**src/rtl/uart_rx16.sv**
```systemverilog
// uart_rx16: 16-bit UART receiver with oversampled line sampling.
// Frame: start bit (0), 16 data bits LSB first, one stop bit (1).
// A received word is offered on a valid/ready handshake; framing and
// overrun problems are reported as single-cycle pulses.
module uart_rx16 #(
   parameter int OVERSAMPLE = 16
) (
   input  logic        clk,
   input  logic        rst_n,
   input  logic        rx,
   output logic [15:0] data,
   output logic        data_valid,
   input  logic        data_ready,
   output logic        busy,
   output logic        frame_err,
   output logic        overrun_err
);

   localparam int CNT_W = $clog2(OVERSAMPLE);
   // Last tick of the half-bit wait that lands on the start-bit centre.
   localparam logic [CNT_W-1:0] HALF_LAST = CNT_W'(OVERSAMPLE / 2 - 1);
   // Last tick of a full bit period.
   localparam logic [CNT_W-1:0] BIT_LAST  = CNT_W'(OVERSAMPLE - 1);

   typedef enum logic [2:0] {
      S_IDLE,
      S_START,
      S_DATA,
      S_STOP,
      S_BREAK
   } state_t;

   state_t           state;
   state_t           state_nx;
   logic [CNT_W-1:0] cnt;
   logic [CNT_W-1:0] cnt_nx;
   logic [3:0]       bit_idx;
   logic [3:0]       bit_idx_nx;
   logic [15:0]      shift;
   logic [15:0]      shift_nx;
   logic [15:0]      data_nx;
   logic             data_valid_nx;
   logic             busy_nx;
   logic             frame_err_nx;
   logic             overrun_err_nx;
   logic             rx_m;
   logic             rx_s;
   logic             pop;

   // The consumer takes the held word on this edge.
   assign pop = data_valid & data_ready;

   // Two-flop synchronizer; resets to the idle (high) line level.
   always_ff @(posedge clk or negedge rst_n) begin
      if (!rst_n) begin
         rx_m <= 1'b1;
         rx_s <= 1'b1;
      end else begin
         rx_m <= rx;
         rx_s <= rx_m;
      end
   end

   // Next-state, datapath and output computation for the receive FSM.
   always_comb begin
      state_nx       = state;
      cnt_nx         = cnt;
      bit_idx_nx     = bit_idx;
      shift_nx       = shift;
      data_nx        = data;
      data_valid_nx  = data_valid;
      frame_err_nx   = 1'b0;
      overrun_err_nx = 1'b0;

      // A pop is applied before any completion on the same edge, so a
      // completing frame below sees the freed slot.
      if (pop) begin
         data_valid_nx = 1'b0;
      end

      case (state)
         S_IDLE: begin
            if (!rx_s) begin
               state_nx = S_START;
               cnt_nx   = '0;
            end
         end

         S_START: begin
            if (cnt == HALF_LAST) begin
               cnt_nx = '0;
               if (rx_s) begin
                  // Line went back high before mid start bit: glitch.
                  state_nx = S_IDLE;
               end else begin
                  state_nx   = S_DATA;
                  bit_idx_nx = '0;
               end
            end else begin
               cnt_nx = cnt + 1'b1;
            end
         end

         S_DATA: begin
            if (cnt == BIT_LAST) begin
               cnt_nx   = '0;
               shift_nx = {rx_s, shift[15:1]};
               if (bit_idx == 4'd15) begin
                  state_nx   = S_STOP;
                  bit_idx_nx = '0;
               end else begin
                  bit_idx_nx = bit_idx + 1'b1;
               end
            end else begin
               cnt_nx = cnt + 1'b1;
            end
         end

         S_STOP: begin
            if (cnt == BIT_LAST) begin
               cnt_nx = '0;
               if (rx_s) begin
                  state_nx = S_IDLE;
                  if (data_valid && !data_ready) begin
                     // Previous word still unconsumed: keep it, drop new one.
                     overrun_err_nx = 1'b1;
                  end else begin
                     data_nx       = shift;
                     data_valid_nx = 1'b1;
                  end
               end else begin
                  frame_err_nx = 1'b1;
                  state_nx     = S_BREAK;
               end
            end else begin
               cnt_nx = cnt + 1'b1;
            end
         end

         S_BREAK: begin
            // Wait out a held-low line so it raises only one frame_err.
            if (rx_s) begin
               state_nx = S_IDLE;
            end
         end

         default: begin
            state_nx = S_IDLE;
            cnt_nx   = '0;
         end
      endcase

      busy_nx = (state_nx != S_IDLE);
   end

   // State and registered outputs.
   always_ff @(posedge clk or negedge rst_n) begin
      if (!rst_n) begin
         state       <= S_IDLE;
         cnt         <= '0;
         bit_idx     <= '0;
         shift       <= '0;
         data        <= '0;
         data_valid  <= 1'b0;
         busy        <= 1'b0;
         frame_err   <= 1'b0;
         overrun_err <= 1'b0;
      end else begin
         state       <= state_nx;
         cnt         <= cnt_nx;
         bit_idx     <= bit_idx_nx;
         shift       <= shift_nx;
         data        <= data_nx;
         data_valid  <= data_valid_nx;
         busy        <= busy_nx;
         frame_err   <= frame_err_nx;
         overrun_err <= overrun_err_nx;
      end
   end

endmodule

```
**config.mk**
```make
export PLATFORM = ihp-sg13g2
export DESIGN_NAME = uart_rx16
export DESIGN_NICKNAME = d
export VERILOG_FILES = /design/src/rtl/uart_rx16.sv
export SDC_FILE = /design/constraint.sdc
export NUM_CORES = 1
export LEC_CHECK = 0
export BUFFER_PORTS_ARGS = -buffer_cell sg13g2_buf_2
export CORE_AREA = 20 20 100 103
export CTS_CLUSTER_DIAMETER = 40
export DETAILED_ROUTE_END_ITERATION = 8
export DIE_AREA = 0 0 120 123
export GPL_ROUTABILITY_DRIVEN = 0
export PLACE_DENSITY = 0.86
export SYNTH_ARGS = -nofsm -noshare
export SYNTH_HDL_FRONTEND = slang
export SYNTH_SLANG_ARGS = --single-unit
```
**constraint.sdc**
```tcl
create_clock -name clk -period 2.79 [get_ports clk]
set_input_delay 0.279 -clock clk [delete_from_list [all_inputs] [get_ports clk]]
set_output_delay 0.279 -clock clk [all_outputs]
set_load 0.03 [all_outputs]
```
==> impl_summary.txt <==
----------------------------------------------------
[Clock network]
  Post-CTS setup buffer count ... 0
  Clock buffer count from CTS ... 9
  CTS H-Tree Depth ... 3
  Clock tree from TritonCTS ... done
  Clock slew at the register clock pins of the worst setup and hold paths ... 0.05 ns
  Largest buffer count on any clock path ... 2
  Insertion delay of the later-clocked pin in the worst-skew pair ... 0.23 ns
  Cts-stage hold buffer count ... 0
  Post-CTS Resized ... 0
  CTS sink count ... 49
  Clock root cell ... sg13g2_buf_4

[Timing]
  Number of hold violations in the final report ... 0
  Final WS setup ... 1.018 ns
  Setup repair after global routing missed its margin ... no
  Setup TNS Final ... 0 ns
  Actual slew at the worst max-slew pin ... 0.6381 ns
  Pins over their fanout limit ... 0
  Maximum operating frequency ... 564.4 MHz
  Final max-slew violation count ... 0
  Setup violations, final ... 0
  Crit share post-route ... 63.50%
  Setup skew after layout ... 0.008697 ns
  Slew margin rel. ... 74.55%
  Final Critical Period ... 1.772 ns

[Pwr]
  Static leakage ... 0.1639 uW
  Ratio of total power to cell area ... 361.4 nW/um^2
  Largest vdd supply drop ... 1.983 mV

[Die]
  DIE WIDTH ... 120 um
  Tapcells ... 0
  Cell Rows ... 21
  Starting density of the core ... 58.46%
  Floorplan die area ... 14760 sq um
  Overall die height ... 123 um
  Top Ports ... 24
  Core Area ... 6325 sq um

[Routing]
  Vias ... 1282
  Post-route DRC ... 0
  Total Metal3 wirelength after detailed routing ... 2151 um
  Average wire per standard cell ... 26.09 um
  Final wirelength ... 5349 um
  Routed wl Metal4 ... 134 um
  DRC violation total after the first TritonRoute iteration ... 35
  Count of TritonRoute iterations in the first routing pass ... 4
  Number of vias per cell after detailed routing ... 6.254
  Residual antenna-violating net count after detailed routing ... 0
  Wire length the detailed router placed on Metal2 ... 3063 um

[Critical path]
  Critical path peak fanout ... 8
  Critical path launch point type ... flip-flop
  CP Data Arrival Time ... 1.88 ns
  CP endpoint kind ... flip-flop
  Worst reg-to-reg path cell count ... 4
  Required time reported for the critical path endpoint ... 2.90 ns
  Crit Path Category ... reg -> reg

[Min path]
  WHS Path Cells ... 2
  Tightest Hold Check Type ... in -> reg

[GRT]
  Congestion Overflow GR ... 0
  Number of global-route vias before repair ... 1323
  Metal3 Track Usage GR ... 7.445%
  Global routing usage on Metal2 ... 14.13%
  Metal4 Usage GRT ... 0%
  Wire length of the first global-routing pass ... 8467 um
  GRT busiest layer ... Metal2
  Largest net degree at the start of global routing ... 9
  Number of antenna violations at the first check in global routing ... 0
  Global router's overall resource usage ... 5.211%

[Synthesis]
  Cell variety after synth ... 25
  Share of synthesized area occupied by flip-flops and latches ... 64.92%
  Net Count, Synth ... 162
  Gate count after technology mapping ... 158
  Count of state elements after synthesis ... 49
  Total of warnings raised by yosys ... 1
  Mean instance size in the synthesized netlist ... 23.40 sq um
  Cell area after synthesis ... 3698 sq um

[Job]
  Max-capacitance violation count ... 0

[Final layout]
  Fraction of final layout cells sized beyond drive strength 1 ... 16.10%
  Fill cell count ... 288
  N_diodes ... 0
  Final net count ... 204
  Synthesis-to-finish area growth ... 11.24%

[Placement]
  Detailed-placement wirelength estimate ... 4091 um
  Total of buffers placed on input and output ports ... 23
  Placement-stage worst setup slack ... 1.063 ns

[Run status]
  Run status ... finished, final reports clean

----------------------------------------------------
-- worst max-delay path: stages (launching register included) --
cell	delay [ns]
sg13g2_dfrbpq_1	0.26
sg13g2_nand4_1	0.29
sg13g2_nor3_1	0.58
sg13g2_buf_1	0.31
sg13g2_mux2_1	0.21
-- state kept, by name, indices dropped and copies added, names as in the netlist, 3 cells and up --
| signal | cells |
|---|---|
| state | 3 |
| bit_idx | 4 |
| cnt | 4 |
| data | 16 |
| shift | 16 |
-- synth_stat cells --
cell type	number	area, sq um
sg13g2_nand3_1	4	36.29
sg13g2_or2_1	1	9.072
sg13g2_buf_2	2	18.14
sg13g2_a221oi_1	1	14.52
sg13g2_buf_1	3	21.77
sg13g2_nand4_1	1	10.89
sg13g2_a21oi_1	3	27.22
sg13g2_nor4_2	1	21.77
sg13g2_and3_1	1	12.70
sg13g2_dfrbpq_1	49	2400
sg13g2_nor4_1	4	43.55
sg13g2_buf_8	1	23.59
sg13g2_mux2_1	32	580.6
sg13g2_and2_1	7	63.50
sg13g2_nor3_1	9	81.65
sg13g2_nor2b_1	3	27.22
sg13g2_a22oi_1	2	21.70
sg13g2_o21ai_1	8	72.58
sg13g2_nand3b_1	2	25.40
sg13g2_a21o_1	2	25.40
sg13g2_inv_1	7	38.10
sg13g2_and4_1	1	14.52
sg13g2_nor2_1	7	50.80
sg13g2_nand2b_1	3	27.22
sg13g2_nand2_1	4	29.03
-- layer usage --
layer	up-vias	part of all wire, %
Metal4	0	2.5
Metal2	569	57
Metal1	682	-
Metal3	31	40
Metal5	-	0
-- layout make-up --
| cell class | instances | area [sq um] | share of cell area [%] |
|---|---|---|---|
| Clock buffer | 9 | 130.6 | 3.176 |
| Sequential cell | 49 | 2400 | 58.36 |
| Multi-Input combinational cell | 96 | 1196 | 29.07 |
| Timing Repair Buffer | 37 | 310.3 | 7.543 |
| Inverter | 7 | 38.10 | 0.9263 |
| Clock inverter | 7 | 38.10 | 0.9263 |
-- per-stage QoR --
stage               cell area (sq um)  utilization, %  hold WS (ns)  std cells  total power, uW
global placement                 3945           62.36        0.1853        189             1207
global route                     4113           65.03        0.1363        205             1533
finish                           4113           65.03        0.1540        205             1486
floorplan                        3698               -        0.1836        158             1174
detailed placement               3945           62.36        0.1853        189             1221
CTS                              4113           65.03        0.1464        205             1492
-- cells in the final DEF (no fill, tap or decap), types with 4 or more instances in the layout --
cell type	synthesis	routed
sg13g2_mux2_1	32	32
sg13g2_o21ai_1	8	8
sg13g2_buf_2	2	23
sg13g2_nor2_1	7	7
sg13g2_and2_1	7	7
sg13g2_nand3_1	4	4
sg13g2_dfrbpq_1	49	49
sg13g2_nand2_1	4	4
sg13g2_nor4_1	4	4
sg13g2_inv_1	7	14
sg13g2_nor3_1	9	9
sg13g2_buf_4	0	9
sg13g2_buf_1	3	14
-- power breakdown --
| part | switching, uW | total [uW] | internal, uW |
|---|---|---|---|
| registers | 38.0 | 1060 | 1020 |
| clock network | 150 | 276 | 126 |
| logic | 88.9 | 154 | 65.6 |
| total | 277 | 1490 | 1210 |
-- path summary, 6_finish.rpt --
check / startpoint / to / slack, ns
setup / recovery: cnt[3] / shift[12] / 1.02
hold / removal: rx / rx_m / 0.15
setup reg to reg: cnt[3] / shift[12] / 1.02
hold reg to reg: rx_m / rx_s / 0.20
max in group asynchronous: rst_n / data[11] / 1.81
min in group asynchronous: rst_n / busy / 0.26
-- kinds of logic (layout without fill, tap and decap cells) --
kind of cell           count (synthesis)  after routing  share of synthesized area (%)
flip-flops                            49             49                          64.92
AND/OR/NAND/NOR                       48             48                          12.27
multiplexers                          32             32                          15.70
AO/OA/AOI/OAI                         16             16                          4.365
buffers and inverters                 13             60                          2.748
Power figures use the tool's default switching activity.
